### src/rtl/dot_product_stream.sv
// Streaming fixed-point dot product: LANES products per accepted beat are
// accumulated at full precision over N/LANES beats, then rounded, rescaled by
// FRAC bits and saturated or wrapped to WIDTH bits.
//
// Ports:
//   clk           rising-edge clock
//   rst           synchronous active-high reset
//   in_valid      beat on in_a/in_b is valid
//   in_ready      block accepts a beat this cycle (state only)
//   in_a, in_b    LANES packed signed elements, lane k at [k*WIDTH +: WIDTH]
//   sat_en        1 = saturate, 0 = wrap; sampled on the final beat only
//   out_valid     result held valid
//   out_ready     consumer accepts result
//   out_result    signed rounded, scaled dot product
//   out_overflow  scaled value was outside the signed WIDTH range
module dot_product_stream #(
    parameter int unsigned N     = 16,
    parameter int unsigned LANES = 4,
    parameter int unsigned WIDTH = 16,
    parameter int unsigned FRAC  = 8,
    parameter int unsigned ACC_W = 2 * WIDTH + $clog2(N)
) (
    input  logic                     clk,
    input  logic                     rst,
    input  logic                     in_valid,
    output logic                     in_ready,
    input  logic [LANES*WIDTH-1:0]   in_a,
    input  logic [LANES*WIDTH-1:0]   in_b,
    input  logic                     sat_en,
    output logic                     out_valid,
    input  logic                     out_ready,
    output logic [WIDTH-1:0]         out_result,
    output logic                     out_overflow
);

    localparam int unsigned BEATS   = N / LANES;
    localparam int unsigned CNT_W   = (BEATS > 1) ? $clog2(BEATS) : 1;
    localparam int unsigned PROD_W  = 2 * WIDTH;
    // One guard bit so the rounding add can never wrap.
    localparam int unsigned SW      = ACC_W + 1;
    localparam int unsigned FRAC_M1 = (FRAC > 0) ? FRAC - 1 : 0;

    localparam logic signed [SW-1:0] RND  = (FRAC > 0) ? (SW'(1) << FRAC_M1) : '0;
    localparam logic signed [SW-1:0] RMAX = (SW'(1) << (WIDTH - 1)) - SW'(1);
    localparam logic signed [SW-1:0] RMIN = -(SW'(1) << (WIDTH - 1));

    typedef enum logic {
        ACCUM = 1'b0,
        OUT   = 1'b1
    } state_t;

    state_t                   state;
    logic signed [ACC_W-1:0]  acc;
    logic [CNT_W-1:0]         beat_cnt;

    logic signed [PROD_W-1:0] prod_c;
    logic signed [ACC_W-1:0]  beat_sum_c;
    logic signed [ACC_W-1:0]  fin_sum_c;
    logic signed [SW-1:0]     scaled_c;
    logic [WIDTH-1:0]         res_c;
    logic                     ovf_c;
    logic                     accept_c;
    logic                     last_c;

    // Per-beat lane products and the running total including this beat.
    always_comb begin
        prod_c     = '0;
        beat_sum_c = '0;
        for (int k = 0; k < int'(LANES); k++) begin
            prod_c     = $signed(in_a[k*WIDTH +: WIDTH]) * $signed(in_b[k*WIDTH +: WIDTH]);
            beat_sum_c = beat_sum_c + ACC_W'(prod_c);
        end
        fin_sum_c = acc + beat_sum_c;
    end

    // Round half toward +inf, rescale, then range-check and clamp or wrap.
    always_comb begin
        scaled_c = ($signed({fin_sum_c[ACC_W-1], fin_sum_c}) + RND) >>> FRAC;
        ovf_c    = (scaled_c > RMAX) || (scaled_c < RMIN);
        res_c    = scaled_c[WIDTH-1:0];
        if (sat_en) begin
            if (scaled_c > RMAX) begin
                res_c = RMAX[WIDTH-1:0];
            end else if (scaled_c < RMIN) begin
                res_c = RMIN[WIDTH-1:0];
            end
        end
    end

    assign accept_c = in_valid && in_ready;
    assign last_c   = (beat_cnt == CNT_W'(BEATS - 1));

    // Control FSM, accumulator and registered handshake outputs.
    always_ff @(posedge clk) begin
        if (rst) begin
            state        <= ACCUM;
            acc          <= '0;
            beat_cnt     <= '0;
            in_ready     <= 1'b1;
            out_valid    <= 1'b0;
            out_result   <= '0;
            out_overflow <= 1'b0;
        end else begin
            case (state)
                ACCUM: begin
                    if (accept_c) begin
                        if (last_c) begin
                            state        <= OUT;
                            acc          <= '0;
                            beat_cnt     <= '0;
                            in_ready     <= 1'b0;
                            out_valid    <= 1'b1;
                            out_result   <= res_c;
                            out_overflow <= ovf_c;
                        end else begin
                            acc      <= fin_sum_c;
                            beat_cnt <= beat_cnt + CNT_W'(1);
                        end
                    end
                end
                OUT: begin
                    if (out_ready) begin
                        state     <= ACCUM;
                        in_ready  <= 1'b1;
                        out_valid <= 1'b0;
                    end
                end
                default: begin
                    state     <= ACCUM;
                    in_ready  <= 1'b1;
                    out_valid <= 1'b0;
                end
            endcase
        end
    end

endmodule
### config.mk
export PLATFORM = ihp-sg13g2
export DESIGN_NAME = dot_product_stream
export DESIGN_NICKNAME = d
export VERILOG_FILES = /design/src/rtl/dot_product_stream.sv
export SDC_FILE = /design/constraint.sdc
export NUM_CORES = 2
export LEC_CHECK = 0
export BUFFER_PORTS_ARGS = -buffer_cell sg13g2_buf_2
export CAP_MARGIN = 10
export CORE_MARGIN = 18
export CORE_UTILIZATION = 58
export CTS_CLUSTER_DIAMETER = 60
export DETAILED_ROUTE_END_ITERATION = 7
export GPL_ROUTABILITY_DRIVEN = 0
export PLACE_DENSITY = 0.73
export SYNTH_ARGS = -nofsm -noshare
export SYNTH_HDL_FRONTEND = slang
export SYNTH_SLANG_ARGS = --single-unit
### constraint.sdc
create_clock -name clk -period 19.8 [get_ports clk]
set_clock_uncertainty 0.15 [all_clocks]
set_input_delay 2.97 -clock clk [delete_from_list [all_inputs] [get_ports clk]]
set_output_delay 2.97 -clock clk [all_outputs]
set_load 0.01 [all_outputs]
; Word level (Yosys, flattened, before mapping)
; Cells that the tools add are included.
[totals]
ff_bits = 58
output_inout_bits = 19
wordCells = 46
[classes]
add_sub_neg = 6
mul = 4
magnitude_cmp = 2
eq_ne = 4
mux = 17
n_bitwise = 1
n_reduce_logical = 5
[op_table]
columns = operator, n
row1 = $mul A16 B16 Y32, 4
row2 = $mux W16, 3
row3 = $add A36 B9 Y37 const B, 1
row4 = $add A36 B35 Y36, 1
row5 = $mux W36, 1
row6 = $add A34 B32 Y35, 1
row7 = $add A33 B32 Y34, 1
row8 = $add A32 B32 Y33, 1
row9 = $gt A29 B16 Y1 const B, 1
row10 = $lt A29 B16 Y1 const B, 1
row11 = $mux W1, 9
row12 = $ne A2 B2 Y1 const B, 3
row13 = $pmux W1 S2, 3
row14 = $reduce_and A3 Y1, 2
row15 = $add A2 B1 Y2 const B, 1
row16 = $eq A2 B2 Y1 const B, 1
row17 = $mux W2, 1
row18 = $reduce_and A2 Y1, 1
row19 = $logic_and A1 B1 Y1, 1
row20 = $logic_or A1 B1 Y1, 1
row21 = $not A1 Y1, 1

; Longest topological paths before layout
[depth]
depth_word = 10
depth_mapped = 49
depth_no_buf = 34

; Worst setup path before layout
; OpenSTA, ideal clock, no wires.
[synth_path]
path_kind = input -> register
startpoint = in in_b[50]
endpoint = reg out_result[8]
setup_ps = 138
arrival_time_ps = 8087
slack_ps = 11425
path_stages = 43
cell_sequence = buf_4 nand2_1 xor2_1 xnor2_1 xnor2_1 xnor2_1 mux2_1 buf_8 a21o_1 and2_1 xnor2_1 xor2_1 xnor2_1 xor2_1 xnor2_1 buf_2 xor2_1 xnor2_1 (+7 left out) xnor2_1 a21oi_1 a221oi_1 buf_2 o21ai_1 xnor2_1 nor4_2 nand4_1 buf_4 nor4_2 and2_2 a21oi_2 or2_1 nor4_2 buf_8 buf_16 o21ai_1 a221oi_1
[synth_between]
elab_chain_cells = 8
word_cells_on_any_way = 9
classes_between = add/sub: 3 / mul: 1 / order compare: 2 / mux: 3
[synth_rtl]
columns = element, line_no
row1 = from (decl), 28  ; input logic [LANES*WIDTH-1:0] in_b,
row2 = $mul A16 B16 Y32 *, 70  ; prod_c = $signed(in_a[k*WIDTH +: WIDTH]) * $signed(in_b[k*WIDTH +: WIDTH]);
row3 = $add A34 B32 Y35 *, 71  ; beat_sum_c = beat_sum_c + ACC_W'(prod_c);
row4 = $add A36 B35 Y36 *, 73  ; fin_sum_c = acc + beat_sum_c;
row5 = $add A36 B9 Y37 *, 78  ; scaled_c = ($signed({fin_sum_c[ACC_W-1], fin_sum_c}) + RND) >>> FRAC;
row6 = $lt A29 B16 Y1, 84  ; end else if (scaled_c < RMIN) begin
row7 = $mux W16, 84
row8 = $mux W16, 82  ; if (scaled_c > RMAX) begin
row9 = $mux W16 *, 81  ; if (sat_en) begin
row10 = to (signal assigned), 113  ; out_result <= res_c;
row11 = to (decl), 32  ; output logic [WIDTH-1:0] out_result,
; Mark *: on every way between the ends. The rest lies on a longest branch, timed or not.
; A chain may end at the register's enable or synchronous reset.

; Final worst setup path
[layout_path]
startpoint = in in_a[1]
endpoint = reg out_result[4]
[layout_between]
elab_chain_cells = 10
word_cells_on_any_way = 11
classes_between = add/sub: 5 / mul: 1 / order compare: 2 / mux: 3
[layout_rtl]
columns = element, line_no
row1 = from (decl), 27  ; input logic [LANES*WIDTH-1:0] in_a,
row2 = $mul A16 B16 Y32 *, 70
row3 = $add A32 B32 Y33 *, 71
row4 = $add A33 B32 Y34 *, 71
row5 = $add A34 B32 Y35 *, 71
row6 = $add A36 B35 Y36 *, 73
row7 = $add A36 B9 Y37 *, 78
row8 = $lt A29 B16 Y1, 84
row9 = $mux W16, 84
row10 = $mux W16, 82
row11 = $mux W16 *, 81
; Marked as above.

==> results by group <==
CTS
  • CTS tree: built
  • Clock sink count: 58
  • # hold bufs at CTS: 0
  • CTS root buffer: buf_16
  • Clk buf depth: 2
  • CTS H-tree lvls: 4
  • CTS Buf Count: 17
  • Worst-path clk slew: roughly 0.020 ns
  • Latest clock arrival within the worst-skew pair: about 0.22 ns
  • Post-CTS sizing: 0
  • Post-CTS Setup Inserts: 0

Timing
  • Final period util: 54.3%
  • Final hold violation count: 0
  • Worst-Margin Slew: slightly below 0.7 ns
  • Final Slew Violations: 0
  • Final setup TNS: 0 ns
  • Fmax: 93.0 MHz
  • Unrepaired setup endpoints after global routing: no
  • Rel. slew slack: 73.1%
  • Max-fanout violation count: 1
  • Final setup fails: 0
  • Crit path time final: 10.76 ns

Worst setup path
  • Worst R2R End: out_result[4]$_SDFFE_PP0P_
  • Crit path max fanout: 8
  • Class of the most critical setup path: input port to flip-flop
  • Worst setup endpoint: out_result[4]$_SDFFE_PP0P_
  • FF-to-FF Start: acc[1]$_SDFFE_PP0P_
  • Slowest cell on crit path: a221oi_1
  • R2r setup slk: ~12 ns
  • Setup crit start: in_a[1]
  • CP endpoint kind: flip-flop
  • Critical path data arrival time: roughly 11 ns
  • Slowest stage delay, CP: 0.57 ns
  • Most frequent CP cell: o21ai_1
  • Worst EP required: a little under 20 ns
  • Startpoint types: input port
  • Reg2reg path depth: 34

Synth
  • Synthesized area per cell: 10.5 sq um
  • Synth Flop Type: dfrbpq_1
  • Register area share after synthesis: 2.34%
  • Xor/xnor share of the synthesized area: a little under a third
  • Seq cells post-synth: 58
  • Yosys top cell by area: xnor2_1
  • Post-synth top cells: 1852 x xnor2_1, 1765 x nand2_1, 1162 x o21ai_1, 839 x buf_1, 747 x nor2_1
  • Cell Area, Synth: around 120000 sq um
  • Compound-Gate Fraction of Synth Area: 21.6%
  • YS warnings: 1
  • Yosys top cell area share: 22.2%
  • Cells after Synth: around 12000
  • Top post-synthesis cells by area: xnor2_1 22%, nand2_1 11%, o21ai_1 8.7%
  • Distinct cell type count after synthesis: 40
  • Mux contribution to synthesized area: 0.973%
  • Most frequent cell after synthesis: xnor2_1
  • Post-synthesis simple-gate area fraction: 31.1%
  • Largest family of logic cells by synthesized area: simple AND/OR/NAND/NOR gates

GRT
  • Grt peak-use layer: Metal2
  • Largest net degree at the start of global routing: 17
  • Antenna violations before repair: 1
  • First-pass GRT wire length: 443000 um
  • Global-route Metal2 utilization: a little over a third
  • Number of global-route vias before repair: 67484
  • GRT Total Usage: 14.8%
  • Gr ovfl total: 0
  • GRT Metal3 Usage: about a quarter
  • GR Util Metal4: 1.83%

Cells and area
  • Syn-to-layout area delta: -5.93%
  • Layout Nets: 11142
  • Antenna fix cells: 0
  • Share of cells above drive strength 1: around 1.7%

Floorplan
  • FP Rows: 120
  • Die height: 493 um
  • Core area: 207000 sq um
  • Die X: 493 um
  • Die area: 243000 sq um
  • Num tapcells: 0
  • I/O pin total: 152
  • Initial Util: 58.6%

Placed design
  • I/O Buffers: roughly 150
  • HPWL reported at the end of detailed placement: 256000 um

Hold path
  • Worst min-delay path class: flip-flop to flip-flop

Drt
  • Iteration-0 DRC Markers: 6106
  • Detailed-route wire length: 293000 um
  • DR WL/cell: between 20 and 30 um
  • Post-route ant nets: 0
  • Router iterations before antenna repair: 6
  • Via count: between 70000 and 80000
  • DR vias/cell: 6.74
  • Drt drc: 0

Job
  • Max-Cap Viols: 0

Outcome
  • Failing checks: max-fanout violations
  • Status: complete, but fails checks
==> flip-flops by register name (all words and copies together), names as in the netlist <==
name,cells
acc,36
beat_cnt,2
in_ready,1
out_overflow,1
out_result,16
out_valid,1
state,1
==> placed cells by master, fill, tap and decap left out, types with 74 or more instances in the layout <==
cell type and n:
xnor2_1 1852, nand2_1 1765, o21ai_1 1162, nor2_1 747
buf_1 729, a21oi_1 717, xor2_1 679, a22oi_1 355
inv_1 297, a21o_1 294, and2_1 293, nand4_1 280
nand2b_1 278, nand3_1 233, or2_1 213, nor2b_1 177
nor3_1 170, buf_2 151, a221oi_1 99, and3_1 77
or3_1 74
==> stage by stage <==
| step | instances | area (sq um) | utilization (%) | setup slack (ns) | hold slack [ns] |
|---|---|---|---|---|---|
| 2_1_floorplan | 11580 | 122000 | - | 11.43 | 0.137 |
| 3_3_place_gp | 10990 | 113000 | 54.7 | 9.38 | 0.145 |
| 3_5_place_dp | 10990 | 113000 | 54.7 | 9.13 | 0.148 |
| 4_1_cts | 11013 | 114000 | 55.1 | 9.39 | 0.156 |
| 5_1_grt | 11013 | 114000 | 55.1 | 8.64 | 0.181 |
| 6_report | 11013 | 114000 | 55.1 | 9.04 | 0.155 |
==> layer usage <==
layer	wire (um)	vias up
Metal5	577	-
Metal4	29500	52
Metal3	127000	3685
Metal2	136000	33891
Metal1	-	36552
==> worst min-delay path by stage <==
stage / start / to / depth (start not counted)
finish: out_result[7]$_SDFFE_PP0P_ / out_result[7]$_SDFFE_PP0P_ / 2
global route: out_result[7]$_SDFFE_PP0P_ / out_result[7]$_SDFFE_PP0P_ / 2
CTS: out_result[2]$_SDFFE_PP0P_ / out_result[2]$_SDFFE_PP0P_ / 2
detailed placement: out_result[9]$_SDFFE_PP0P_ / out_result[9]$_SDFFE_PP0P_ / 2
global placement: state$_SDFF_PP0_ / state$_SDFF_PP0_ / 2
floorplan: state$_SDFF_PP0_ / state$_SDFF_PP0_ / 2
==> cell type report <==
| cell class | instances | area [sq um] |
|---|---|---|
| multi-input cells | 9703 | 102000 |
| tie cells | 58 | 421 |
| inverters | 291 | 1580 |
| clock inverters | 6 | 32.7 |
| repair buffers | 880 | 6660 |
| clock buffers | 17 | 771 |
| fillers | 12675 | 93100 |
| flip-flops and latches | 58 | 2840 |
==> worst max-delay path, delay by kind of cell <==
kind	cells	cell delay (ns)
compound gates	13	2.69
xor+xnor	2	0.50
buf+inv	6	1.04
simple gates	18	3.50
==> logic make-up after synthesis <==
family	after synthesis
other	1
AOI/OAI and AO/OA	2633
muxes	64
buffers and inverters	1761
and+or+nand+nor	4475
xor gates and xnor gates	2531
DFF	58
Power is left out: the tool's default activity adds up to more than one toggle a clock period on the data nets, which glitch-free logic cannot reach.
